--- config.mk ---
export PLATFORM = asap7
export DESIGN_NAME = sync_evt_filter
export DESIGN_NICKNAME = d
export VERILOG_FILES = /design/src/rtl/sync_evt_pkg.sv /design/src/rtl/sync_evt_filter_qual.sv /design/src/rtl/sync_evt_filter.sv
export SDC_FILE = /design/constraint.sdc
export NUM_CORES = 1
export LEC_CHECK = 0
export BUFFER_PORTS_ARGS = -buffer_cell BUFx4_ASAP7_75t_R
export CAP_MARGIN = 10
export CORE_AREA = 1 1 6.1 6.3
export CORNER = BC
export DETAILED_ROUTE_END_ITERATION = 16
export DIE_AREA = 0 0 7.1 7.3
export PLACE_DENSITY = 0.68
export SLEW_MARGIN = 5
export SYNTH_ARGS = -nofsm -noshare
export SYNTH_HDL_FRONTEND = slang
export SYNTH_SLANG_ARGS = --single-unit
--- constraint.sdc ---
# times in ps, capacitances in fF
create_clock -name clk -period 490 [get_ports clk]
set_input_delay 49 -clock clk [delete_from_list [all_inputs] [get_ports clk]]
set_output_delay 49 -clock clk [all_outputs]
set_load 2 [all_outputs]
--- src/rtl/sync_evt_pkg.sv ---
// sync_evt_pkg: shared types and width helpers for the synchronized event filter.
// Related build option: SYNC_EVT_ANY_EDGE_EN (see sync_evt_filter).
package sync_evt_pkg;

    // Qualification FSM encoding; values are fixed so state dumps read consistently.
    typedef enum logic [1:0] {
        STABLE_LO = 2'd0,
        QUAL_HI   = 2'd1,
        STABLE_HI = 2'd2,
        QUAL_LO   = 2'd3
    } qual_state_e;

    // Number of bits needed to hold values 0..max_val (at least one bit).
    function automatic int bits_for(input int max_val);
        int w;
        w = 32'sd1;
        for (int i = 32'sd1; i < 32'sd31; i++) begin
            if ((32'sd1 << i) <= max_val) begin
                w = i + 32'sd1;
            end else begin
                w = w;
            end
        end
        return w;
    endfunction

    // Width of the pending-event counter for a given saturation value.
    function automatic int cnt_width(input int pend_max);
        return bits_for(pend_max);
    endfunction

    // Width of the qualification counter for a given filter length.
    function automatic int qcnt_width(input int filt_cycles);
        return bits_for(filt_cycles);
    endfunction

endpackage

--- src/rtl/sync_evt_filter_qual.sv ---
// sync_evt_qual: stability filter for a synchronized level. A new level must be
// seen FILT_CYCLES consecutive enabled cycles before it is accepted; acceptance
// updates filt_q and fires a one-cycle rise/fall pulse.
module sync_evt_qual
    import sync_evt_pkg::*;
#(
    parameter int FILT_CYCLES = 4
) (
    input  logic clk,
    input  logic reset,
    input  logic din,
    input  logic en,
    output logic filt_q,
    output logic rise_p,
    output logic fall_p
);

    localparam int QW = qcnt_width(FILT_CYCLES);
    // Count value seen on the cycle whose next edge completes qualification.
    localparam logic [QW-1:0] QLAST = QW'(FILT_CYCLES - 1);
    localparam logic [QW-1:0] QONE  = QW'(32'd1);
    localparam logic [QW-1:0] QZERO = QW'(32'd0);

    qual_state_e     state_r, state_s;
    logic [QW-1:0]   qcnt_r, qcnt_s;
    logic            filt_r, filt_s;
    logic            rise_r, rise_s;
    logic            fall_r, fall_s;

    // Next-state and pulse decode; a single-cycle filter skips the QUAL states.
    always_comb begin
        state_s = state_r;
        qcnt_s  = qcnt_r;
        filt_s  = filt_r;
        rise_s  = 1'b0;
        fall_s  = 1'b0;
        case (state_r)
            STABLE_LO: begin
                if (din && en) begin
                    if (FILT_CYCLES == 1) begin
                        state_s = STABLE_HI;
                        qcnt_s  = QZERO;
                        filt_s  = 1'b1;
                        rise_s  = 1'b1;
                    end else begin
                        state_s = QUAL_HI;
                        qcnt_s  = QONE;
                    end
                end else begin
                    state_s = STABLE_LO;
                end
            end
            QUAL_HI: begin
                if (!en || !din) begin
                    state_s = STABLE_LO;
                    qcnt_s  = QZERO;
                end else if (qcnt_r == QLAST) begin
                    state_s = STABLE_HI;
                    qcnt_s  = QZERO;
                    filt_s  = 1'b1;
                    rise_s  = 1'b1;
                end else begin
                    qcnt_s  = qcnt_r + QONE;
                end
            end
            STABLE_HI: begin
                if (!din && en) begin
                    if (FILT_CYCLES == 1) begin
                        state_s = STABLE_LO;
                        qcnt_s  = QZERO;
                        filt_s  = 1'b0;
                        fall_s  = 1'b1;
                    end else begin
                        state_s = QUAL_LO;
                        qcnt_s  = QONE;
                    end
                end else begin
                    state_s = STABLE_HI;
                end
            end
            QUAL_LO: begin
                if (!en || din) begin
                    state_s = STABLE_HI;
                    qcnt_s  = QZERO;
                end else if (qcnt_r == QLAST) begin
                    state_s = STABLE_LO;
                    qcnt_s  = QZERO;
                    filt_s  = 1'b0;
                    fall_s  = 1'b1;
                end else begin
                    qcnt_s  = qcnt_r + QONE;
                end
            end
            default: begin
                state_s = STABLE_LO;
                qcnt_s  = QZERO;
                filt_s  = 1'b0;
            end
        endcase
    end

    // State, counter and registered outputs.
    always_ff @(posedge clk or posedge reset) begin
        if (reset) begin
            state_r <= STABLE_LO;
            qcnt_r  <= QZERO;
            filt_r  <= 1'b0;
            rise_r  <= 1'b0;
            fall_r  <= 1'b0;
        end else begin
            state_r <= state_s;
            qcnt_r  <= qcnt_s;
            filt_r  <= filt_s;
            rise_r  <= rise_s;
            fall_r  <= fall_s;
        end
    end

    assign filt_q = filt_r;
    assign rise_p = rise_r;
    assign fall_p = fall_r;

endmodule

--- src/rtl/sync_evt_filter.sv ---
// sync_evt_filter: glitch filter plus saturating pending-event queue with a
// req/ack handshake and a sticky overflow flag.
// Build option: define SYNC_EVT_ANY_EDGE_EN to queue falling edges as well as rising.
module sync_evt_filter
    import sync_evt_pkg::*;
#(
    parameter  int FILT_CYCLES = 4,
    parameter  int PEND_MAX    = 15,
    localparam int CNT_W       = cnt_width(PEND_MAX)
) (
    input  logic             clk,
    input  logic             reset,
    input  logic             din,
    input  logic             en,
    output logic             filt_q,
    output logic             rise_p,
    output logic             fall_p,
    output logic             evt_req,
    input  logic             evt_ack,
    output logic [CNT_W-1:0] evt_cnt,
    output logic             ovf,
    input  logic             ovf_clr
);

    localparam logic [CNT_W-1:0] CNT_MAX  = CNT_W'(PEND_MAX);
    localparam logic [CNT_W-1:0] CNT_ZERO = CNT_W'(32'd0);
    localparam logic [CNT_W-1:0] CNT_ONE  = CNT_W'(32'd1);

    logic             rise_s;
    logic             fall_s;
    logic             inc_s;
    logic             dec_s;
    logic             ovf_set_s;
    logic [CNT_W-1:0] cnt_r, cnt_s;
    logic             ovf_r, ovf_s;

    sync_evt_qual #(
        .FILT_CYCLES (FILT_CYCLES)
    ) u_qual (
        .clk    (clk),
        .reset  (reset),
        .din    (din),
        .en     (en),
        .filt_q (filt_q),
        .rise_p (rise_s),
        .fall_p (fall_s)
    );

`ifdef SYNC_EVT_ANY_EDGE_EN
    assign inc_s = rise_s | fall_s;
`else
    assign inc_s = rise_s;
`endif

    // An ack against an empty queue is ignored.
    assign dec_s     = evt_ack & (cnt_r != CNT_ZERO);
    assign ovf_set_s = inc_s & ~dec_s & (cnt_r == CNT_MAX);

    // Pending-count update and sticky overflow; a new overflow beats ovf_clr.
    always_comb begin
        cnt_s = cnt_r;
        ovf_s = ovf_r;
        case ({inc_s, dec_s})
            2'b10: begin
                if (cnt_r == CNT_MAX) begin
                    cnt_s = cnt_r;
                end else begin
                    cnt_s = cnt_r + CNT_ONE;
                end
            end
            2'b01:   cnt_s = cnt_r - CNT_ONE;
            default: cnt_s = cnt_r;
        endcase
        if (ovf_set_s) begin
            ovf_s = 1'b1;
        end else if (ovf_clr) begin
            ovf_s = 1'b0;
        end else begin
            ovf_s = ovf_r;
        end
    end

    // Pending counter and overflow registers.
    always_ff @(posedge clk or posedge reset) begin
        if (reset) begin
            cnt_r <= CNT_ZERO;
            ovf_r <= 1'b0;
        end else begin
            cnt_r <= cnt_s;
            ovf_r <= ovf_s;
        end
    end

    assign rise_p  = rise_s;
    assign fall_p  = fall_s;
    assign evt_cnt = cnt_r;
    assign evt_req = (cnt_r != CNT_ZERO);
    assign ovf     = ovf_r;

endmodule
======== Word level (Yosys, flattened, before mapping) ========
Index checks and enable logic that the tools add are counted.
operators by class
  add/subtract/negate cells ............... 3
  $mul .................................... 0
  div/mod/pow operators ................... 0
  order comparisons ....................... 0
  equality and inequality tests ........... 16
  shift operators ......................... 0
  mux-type cells .......................... 27
  bitwise logic cells ..................... 4
  reductions and logical operators ........ 15
operators with widths
  operator                                                                number
  3-bit two-way mux                                                       5
  1-bit two-way mux                                                       13
  3-bit case mux with 4 select lines                                      1
  2-bit two-way mux                                                       4
  2-bit by 1-bit != test with 1-bit output (second input constant)        4
  2-bit case mux with 4 select lines                                      1
  4-bit case mux with 2 select lines                                      1
  2-bit equality test (second input constant)                             3
  2-bit != test (second input constant)                                   3
  3-bit by 1-bit != test with 1-bit output (second input constant)        2
  2-bit AND reduction                                                     3
  2-bit nonzero test                                                      3
  5-bit AND reduction                                                     1
  4-bit by 1-bit adder with 4-bit output (second input constant)          1
  2-bit by 1-bit equality test with 1-bit output (second input constant)  2
  4-bit equality test (second input constant)                             1
  4-bit two-way mux                                                       1
  4-bit nonzero test                                                      1
  4-bit by 1-bit subtractor with 4-bit output (second input constant)     1
  3-bit by 1-bit adder with 3-bit output (second input constant)          1
  1-bit AND                                                               3
  3-bit by 2-bit equality test with 1-bit output (second input constant)  1
  1-bit logical AND                                                       2
  1-bit logical NOT                                                       2
  other kinds (4)                                                         5
storage, ports and cells
  register bits after elaboration ......... 13
  latch bits .............................. 0
  memory bits (writable) .................. 0
  memory bits (read-only) ................. 0
  input bits .............................. 6
  output and inout bits ................... 9
  word-level logic and storage cells ...... 72
  memories kept ........................... 0

======== Logic depth before layout (Yosys ltp) ========
Gate-level depths: netlist of run 1.
  depth in word-level cells ............... 6
  mapped depth ............................ 8

======== By module ========
From an unflattened synthesis of run 1, not the netlist that was laid out.
second synthesis, totals
  cell total of the unflattened synthesis .. 86
  area, all modules ....................... 11.737 µm²
by module, submodules not included
  module           times used  cells an instance  area an instance (µm²)  seq. area each (µm²)
  sync_evt_qual    1           43                 6.065                   3.033
  sync_evt_filter  1           43                 5.672                   1.895

======== Worst setup path before layout of run 1 ========
Ideal clock, no wire load.
  path type ............................... register to register
  from .................................... register cnt_r[3] (netlist: evt_cnt[3])
  to ...................................... register cnt_r[2] (netlist: evt_cnt[2])
  library setup time ...................... 15.0 ps
  data arrival time ....................... 194.4 ps
  data required time ...................... 475.0 ps
  path slack .............................. 280.6 ps
  cell stages (with the launch flop) ...... 9
  clock period less this slack ............ 209.4 ps
  cells stage by stage .................... DFFASRHQNx1 -> BUFx6f -> AND4x2 -> NOR3x2 -> FAx1 -> OR3x1 -> INVx1 -> AO222x2 -> XNOR2x1
on the way
  longest elaborated chain between the ends .. 5
  elaborated cells between the ends (all ways) .. 9
  classes of those cells .................. eq/ne: 4; mux: 1; bitwise: 1; reduce/logical: 3
ends and longest elaborated chain
  element                                                                                RTL line               text
  start: declaration                                                                     sync_evt_filter.sv:34  logic [CNT_W-1:0] cnt_r, cnt_s;
  start signal: assignment                                                               sync_evt_filter.sv:89  cnt_r <= cnt_s;
  4-bit nonzero test                                                                     sync_evt_filter.sv:56  assign dec_s = evt_ack & (cnt_r != CNT_ZERO);
  1-bit AND                                                                              sync_evt_filter.sv:56
  2-bit equality test or 2-bit by 1-bit equality test with 1-bit output (tied branches)  sync_evt_filter.sv:63  case ({inc_s, dec_s})
  2-bit != test (no line) or 2-bit nonzero test (tied branches)                          n/a
  2-bit AND reduction (no line)                                                          n/a
Parallel ways exist; a longest one is shown, timed or not.
A chain may end at the register's enable or synchronous reset.

======== Final worst setup path of run 1 ========
  from .................................... register cnt_r[2] (netlist: evt_cnt[2])
  to ...................................... register cnt_r[2] (netlist: evt_cnt[2])
on the way
  longest elaborated chain between the ends .. 5
  elaborated cells between the ends (all ways) .. 12
  classes of those cells .................. add/sub: 2; eq/ne: 4; mux: 2; bitwise: 1; reduce/logical: 3
ends and longest elaborated chain
  element
  branches (longest 5 deep; another with 4-bit by 1-bit adder with 4-bit output)
Several ways; the timed one is not identified. The select of a mux whose other input is x is not followed.

==> results of run 1 <==
[Yosys cell counts]
library cell	count
INVx1	14
DFFASRHQNx1	13
AND3x1	7
AO21x1	6
NOR2x1	6
OR3x1	4
AND2x2	2
AOI21x1	2
BUFx6f	2
NAND2x1	2
OAI21x1	2
OR2x2	2
OR4x1	2
XNOR2x1	2
AND4x1	1
AND4x2	1
AO221x1	1
AO222x2	1
FAx1	1
INVx4	1
NOR3x2	1
OA211x2	1
OA21x2	1
TIEHIx1	1
XNOR2x2	1
XOR2x2	1
[area by class of cell]
type                    count  area share [%]
inverters                  15            4.94
well taps                  38            7.83
multi-input cells          47            36.3
clock buffers               4            2.06
tie cells                  13            4.02
repair buffers             14            10.1
flip-flops and latches     13            34.8
[layer usage]
layer / vias to the layer above / global-route usage (%) / part of all wire (%)
M1: 293 / - / -
M2: 400 / 9.59 / 36
M3: 42 / 9.00 / 49
M4: 15 / 2.11 / 8.1
M5: 0 / 2.82 / 5.8
M6: 0 / 0 / 0
M7: - / 0 / 0
[critical path: cells and delay by family (launching register included)]
family          cells  cell delay, ps
compound gates      1              29
simple gates        3              79
buf+inv             1               5
fa+ha+maj           1              28
xor+xnor            1               9
flops               1              62
[worst max-delay path by stage]
stage / cells after the start / start / slack, ps / end
6_report: 7 / evt_cnt[2] / 263 / evt_cnt[2]
5_1_grt: 7 / evt_cnt[2] / 257 / evt_cnt[2]
4_1_cts: 7 / evt_cnt[2] / 264 / evt_cnt[2]
3_5_place_dp: 7 / evt_cnt[2] / 265 / evt_cnt[2]
3_3_place_gp: 7 / evt_cnt[2] / 268 / evt_cnt[2]
2_1_floorplan: 8 / evt_cnt[3] / 281 / evt_cnt[2]
[per-stage QoR]
stage | instance area (um2) | util (%) | total power, mW | instances
floorplan | 11.6 | - | 0.142 | 90
CTS | 14.2 | 55.0 | 0.177 | 144
global route | 14.2 | 55.0 | 0.183 | 144
global placement | 13.9 | 53.8 | 0.152 | 140
finish | 14.2 | 55.0 | 0.175 | 144
detailed placement | 13.9 | 53.8 | 0.153 | 140
[cell usage in the layout, fill, tap and decap left out, drive strengths merged, types with 3 or more instances in the layout]
cell type	count
BUF	18
DFFASRHQN	13
OR3	4
INV	15
TIEHI	13
NOR2	6
AO21	6
XNOR2	3
AND3	7
[cells by family (layout without fill, tap and decap cells)]
| group | count (synthesis) | count (layout) | share of synthesized area (%) |
|---|---|---|---|
| AO/OA/AOI/OAI | 14 | 14 | 13.8 |
| XOR/XNOR | 4 | 4 | 6.04 |
| adder cells (fa/ha/maj) | 1 | 1 | 1.84 |
| buffers and inverters | 17 | 33 | 8.94 |
| flip-flops | 13 | 13 | 44.4 |
| other | 1 | 13 | 0.394 |
| AND/OR/NAND/NOR | 28 | 28 | 24.6 |
[state kept, by name, indices dropped and copies added, names as in the netlist]
signal / cells
evt_cnt: 4
u_qual.filt_q: 1
u_qual.qcnt_r: 3
u_qual.rise_p: 1
ovf: 1
u_qual.fall_p: 1
u_qual.state_r: 2
[power breakdown]
group | internal (mW) | total [mW] | switching (mW)
logic | 0.0453 | 0.0811 | 0.0358
registers | 0.0498 | 0.0705 | 0.0207
clock network | 0.0108 | 0.0235 | 0.0126
total | 0.106 | 0.175 | 0.0692
==> impl_metrics.yaml, run 1 <==
critical_path:
  r2r_end: "evt_cnt[2]"
  critPathSlowestCell: "DFFASRHQNx1"
  r2r-start: "evt_cnt[2]"
  start_kind: "register"
  timing_worst_setup_path_type: "register to register"
  path_cells: "AND4x2 -> NOR3x2 -> FAx1 -> OR3x1 -> INVx1 -> AO222x2 -> XNOR2x1"
  r2r_setup_slack_ps: 263
  max_stage_delay_ps: 62
  endpoint_kind: "register"
  crit_arrival_ps: 245
  path_max_fanout: 8
  required_ps: 508
  r2r_cells: 7
timing:
  tns_ps: 0
  fmax_mhz: 4410
  rsz0062_at_grt: "no"
  worst_slack_ps: 263
  hold_viol: 0
  skew_ps: 1.88
  fin_crit_ps: 227
  slew_headroom_pct: 75.5
  finalSetupViolCount: 0
  whs_ps: 27.1
  tightestPinTransition_ps: 78.4
  slew_violations: 0
  final.period_utilization_pct: 46.2
clock_tree:
  cts_setup_buffers: 0
  cts.clk_slew.worst_paths_ps: 17
  cts_buffers: 3
  cts_hold_buf: 0
  clock-root-buffer: "BUFx2"
  clkSinkCount: 13
  tritoncts: "built"
  clock_latency_ps: 30
  cts-resized-gates: 0
  clk_path_buf_depth: 2
  h-tree-depth: 1
logic_synthesis:
  ys_ff_latch: 13
  synth_top_area_cell: "DFFASRHQNx1"
  syn_area_um2: 11.1
  yosysTopAreaCellShare_pct: 44.4
  yosys_warnings: 1
  yosysUniqueCellTypes: 26
  synth.area.top_cells: "DFFASRHQNx1 44%, AND3x1 5.5%, INVx1 5.5%"
  ys_seq_area_share_pct: 44.4
  post_synth.cell_area_avg_um2: 0.142
  synthCells: 78
route:
  m2_length_um: 63
  wl_um: 173
  drt_iter0_drc: 28
  avgRoutedWirePerCell_um: 1.20
  routed_via_density: 5.21
  routed-via-count: 750
  drc: 0
  first_pass_iters: 2
  ant_nets: 0
  wl_m3_um: 85
  dr_wl_m4_um: 14
hold_path:
  hp-class: "input pin to register"
  hold_depth: 2
  hold_start: "ovf_clr"
  hold_end: "ovf"
global_route:
  grt_overflow: 0
  track_usage_pct: 4.75
  grt_max_degree: 14
  grt_pass1_vias: 741
  grt_pass1_wl_um: 303
outcome:
  status: "complete, no violations"
final_layout:
  fillers: 157
  diodes: 0
  register_area_um2: 4.93
  drive_gt1_share_pct: 28.3
  fin_nets: 114
  syn2layout_area_growth_pct: 27.6
  multi_input_area_um2: 5.13
floorplanning:
  start_util_pct: 43.1
  fp-row-count: 19
  coreArea_um2: 25.8
  die_y_um: 7.30
  die_w_um: 7.10
  boundaryPins: 15
  die_area_um2: 51.8
placement:
  io_buffers: 14
  dp_hpwl_um: 140
  pre_cts_ws_ps: 265
  gp_congestion: 0.464
power_and_ir_drop:
  ir_worst_vdd_mv: 3.56
  p_leak_nw: 7.13
  power_density_nw_per_um2: 12400
flow_run:
  drv_cap: 0
Note: power is estimated with default switching activity, not from simulation.
==> run 2: changes to the inputs <==
clock period = 235 ps   (was 490 ps; I/O delays follow)
==> impl_metrics.yaml, run 2 (same netlist as run 1, synthesis figures left out) <==
timing:
  final.period_utilization_pct: 86.1
  tns_ps: 0
  fin_crit_ps: 202
  hold_viol: 0
  skew_ps: 2.18
  slew_headroom_pct: 74.9
  rsz0062_at_grt: "no"
  finalSetupViolCount: 0
  tightestPinTransition_ps: 80.3
  fmax_mhz: 4940
  slew_violations: 0
route:
  drc: 0
  routed_via_density: 5.23
  dr_wl_m4_um: 13
  wl_um: 185
  avgRoutedWirePerCell_um: 1.24
  wl_m3_um: 97
  ant_nets: 0
  first_pass_iters: 2
  routed-via-count: 779
  drt_iter0_drc: 18
  m2_length_um: 64
floorplanning:
  die_w_um: 7.10
  start_util_pct: 43.1
  die_y_um: 7.30
  coreArea_um2: 25.8
  boundaryPins: 15
  fp-row-count: 19
  die_area_um2: 51.8
global_route:
  grt_pass1_wl_um: 300
  grt_pass1_vias: 746
  grt_overflow: 0
  grt_max_degree: 14
  track_usage_pct: 4.65
hold_path:
  hold_start: "din"
  hold_depth: 2
  hp-class: "input pin to register"
  hold_end: "u_qual.rise_p"
outcome:
  status: "complete, no violations"
final_layout:
  diodes: 0
  drive_gt1_share_pct: 31.5
  syn2layout_area_growth_pct: 31.4
  largest_register_ffs: 4
  fin_nets: 119
  utilization_pct: 56.6
  final_cell_mix: "14 x INVx1, 14 x BUFx4, 13 x DFFASRHQNx1, 13 x TIEHIx1, 7 x AND3x1"
clock_tree:
  clock-root-buffer: "BUFx2"
  clkSinkCount: 13
  h-tree-depth: 1
  clk_path_buf_depth: 2
  tritoncts: "built"
  cts.clk_slew.worst_paths_ps: 18
  cts_buffers: 3
  clock_latency_ps: 30
critical_path:
  start_kind: "register"
  path_max_fanout: 3
  critPathTopFamily: "simple AND/OR/NAND/NOR gates"
  r2r_end: "evt_cnt[2]"
  timing_worst_setup_path_type: "register to register"
  path_cells: "AND4x2 -> NOR3x2 -> FAx1 -> OR3x1 -> INVx1 -> AO222x2 -> XNOR2x1"
  endpoint_kind: "register"
  max_stage_delay_ps: 45
  r2r-start: "evt_cnt[0]"
  cp_num_buf_inv: 1
  crit_arrival_ps: 221
  r2r_cells: 7
  critPathSlowestCell: "DFFASRHQNx1"
  required_ps: 254
  r2r_setup_slack_ps: 33
power_and_ir_drop:
  power_density_nw_per_um2: 26500
  p_leak_nw: 7.46
  ir_worst_vdd_mv: 8.83
placement:
  io_buffers: 14
  gp_congestion: 0.493
  dp_hpwl_um: 155
flow_run:
  drv_cap: 0
[run 2: changes by cell type in the layout (fill, tap and decap cells not counted), sizes merged]
cell	previous run	this run
BUF	18	23
[run 2: power breakdown]
part	leakage [nW]	internal (mW)	switching (mW)
Clock	0.174	0.0226	0.0264
Combinational	5.84	0.111	0.102
Sequential	1.44	0.104	0.0218
Total	7.46	0.237	0.150
[run 2: worst reg2reg max path: cells and delay by family (launching register included)]
kind	cells	stage delay [ps]
AOI/OAI and AO/OA	1	29
adders and majority gates	1	29
xor gates and xnor gates	1	9
and+or+nand+nor	3	74
DFF	1	45
buffers and inverters	1	5
[run 2: worst max-delay path by stage]
stage / startpoint / slack (ps) / end / cells past startpoint
after floorplan: evt_cnt[3] / 26 / evt_cnt[2] / 8
after global placement: evt_cnt[1] / 36 / evt_cnt[2] / 7
after detailed placement: evt_cnt[0] / 34 / evt_cnt[2] / 7
after CTS: evt_cnt[1] / 32 / evt_cnt[2] / 7
after global routing: evt_cnt[0] / 29 / evt_cnt[2] / 7
final: evt_cnt[0] / 33 / evt_cnt[2] / 7
[run 2: area by class of cell]
class / instances / area [um2]
Fill cell: 144 / 11.2
Tap cell: 38 / 1.11
Sequential cell: 13 / 4.93
Tie cell: 13 / 0.569
Clock buffer: 4 / 0.292
Timing Repair Buffer: 19 / 1.85
Multi-Input combinational cell: 47 / 5.13
Inverter: 15 / 0.700
[run 2: metal layers]
layer	GRT usage (%)	vias up	share of wire [%]
M1	-	302	-
M2	9.06	421	35
M3	9.89	43	52
M4	1.30	13	7.0
M5	2.48	0	4.9
M6	0	0	0
M7	0	-	0
[run 2: per-stage QoR]
step	setup WS, ps	cell area (um2)	power, mW	hold slack, ps	std cells
final	32.7	14.6	0.387	11.5	149
after CTS	32.1	14.5	0.389	1.01	148
after detailed placement	34.2	14.2	0.340	35.5	144
after global routing	28.7	14.6	0.401	10.5	149
after global placement	36.4	14.2	0.338	35.5	144
after floorplan	25.6	11.6	0.295	19.0	90
[run 2: timing repair]
action | CTS | global route
resized for setup | 0 | 0
hold endpoints to repair | 0 | 1
setup buffers | 0 | 0
hold buffers | 0 | 1
==> run 3: changes to the inputs <==
PLACE_DENSITY = not set   (was 0.68)
PLACE_DENSITY_LB_ADDON = 0.2   (was not set)
==> impl_metrics.yaml, run 3 (same netlist as run 1, synthesis figures left out) <==
floorplanning:
  die_w_um: 7.10
  die_area_um2: 51.8
  boundaryPins: 15
  coreArea_um2: 25.8
  die_y_um: 7.30
  fp-row-count: 19
  start_util_pct: 43.1
clock_tree:
  clock-root-buffer: "BUFx2"
  cts.clk_slew.worst_paths_ps: 17
  clk_path_buf_depth: 2
  cts_buffers: 3
  cts_setup_buffers: 0
  h-tree-depth: 1
  tritoncts: "built"
  cts-resized-gates: 0
  clock_latency_ps: 30
  clkSinkCount: 13
  cts_hold_buf: 0
power_and_ir_drop:
  power_mw: 0.387
  ir_worst_vdd_mv: 8.31
  p_leak_nw: 7.41
  clock_power_share_pct: 12.8
  switching_power_mw: 0.150
  power_frac_comb_pct: 54.8
  pwr-share-seq_pct: 32.4
  switching_share_pct: 38.8
  p_int_mw: 0.237
  power_density_nw_per_um2: 26700
global_route:
  track_usage_pct: 4.75
  grt_max_degree: 14
  grt_pass1_vias: 729
  grt_pass1_wl_um: 307
  grt_overflow: 0
critical_path:
  path_cells: "AND4x2 -> NOR3x2 -> FAx1 -> OR3x1 -> INVx1 -> AO222x2 -> XNOR2x1"
  required_ps: 252
  endpoint_kind: "register"
  path_max_fanout: 3
  critPathSlowestCell: "DFFASRHQNx1"
  r2r_end: "evt_cnt[2]"
  r2r_setup_slack_ps: 32
  max_stage_delay_ps: 44
  start_kind: "register"
  r2r_cells: 7
  r2r-start: "evt_cnt[3]"
  crit_arrival_ps: 220
  timing_worst_setup_path_type: "register to register"
final_layout:
  fin_nets: 118
  fin_area_um2: 14.5
  largest_register_ffs: 4
  final_cell_mix: "14 x INVx1, 14 x BUFx4, 13 x DFFASRHQNx1, 13 x TIEHIx1, 7 x AND3x1"
  syn2layout_area_growth_pct: 30.8
  drive_gt1_share_pct: 30.9
  diodes: 0
timing:
  tns_ps: 0
  slew_headroom_pct: 75.2
  tightestPinTransition_ps: 79.4
  finalSetupViolCount: 0
  slew_violations: 0
  rsz0062_at_grt: "no"
  fmax_mhz: 4930
  worst_slack_ps: 32.3
  skew_ps: 1.90
  whs_ps: 1.22
  hold_viol: 0
  final.period_utilization_pct: 86.3
  fin_crit_ps: 203
placement:
  pre_cts_ws_ps: 34.5
  dp_hpwl_um: 149
  io_buffers: 14
  gp_congestion: 0.484
  dpl_cell_area_um2: 14.2
route:
  ant_nets: 0
  routed_via_density: 5.30
  routed-via-count: 784
  drt_iter0_drc: 32
  drc: 0
  avgRoutedWirePerCell_um: 1.22
  first_pass_iters: 2
  wl_um: 180
hold_path:
  hp-class: "input pin to register"
  hold_start: "ovf_clr"
  hold_end: "ovf"
  hold_depth: 2
outcome:
  status: "complete, no violations"
flow_run:
  drv_cap: 0
## run 3: area by class of cell
class,count,area [um2]
Fill cell,144,11.3
Sequential cell,13,4.93
Tap cell,38,1.11
Timing Repair Buffer,18,1.78
Tie cell,13,0.569
Multi-Input combinational cell,47,5.13
Clock buffer,4,0.292
Inverter,15,0.700
## run 3: power by group through the flow
stage	Sequential [mW]	Clock [mW]	Combinational (mW)
global route	0.127	0.0526	0.221
floorplan	0.133	0	0.162
finish	0.125	0.0494	0.212
detailed placement	0.128	0	0.212
global placement	0.128	0	0.211
CTS	0.126	0.0504	0.213
## run 3: critical path: cells and delay by family (launching register included)
family	cells	cell delay, ps
flip-flops	1	44
AND/OR/NAND/NOR	3	73
AO/OA/AOI/OAI	1	29
buffers and inverters	1	5
XOR/XNOR	1	9
adder cells (fa/ha/maj)	1	28
## run 3: worst max-delay path by stage
stage / from / endpoint / cells past startpoint
CTS: evt_cnt[3] / evt_cnt[2] / 7
global placement: evt_cnt[3] / evt_cnt[2] / 7
floorplan: evt_cnt[3] / evt_cnt[2] / 8
finish: evt_cnt[3] / evt_cnt[2] / 7
detailed placement: evt_cnt[3] / evt_cnt[2] / 7
global route: evt_cnt[3] / evt_cnt[2] / 7
## run 3: layer usage
metal	routed length, um	up-vias	share of wire (%)	global-route usage [%]
M1	-	302	-	-
M2	73	428	41	10.6
M3	87	43	48	9.19
M4	13	11	7.2	1.62
M5	7	0	3.9	1.88
M6	0	0	0	0
M7	0	-	0	0
## run 3: metrics by stage
step	utilization, %	std cells
finish	56.3	148
detailed placement	55.2	144
CTS	56.3	148
floorplan	-	90
global placement	55.2	144
global route	56.3	148
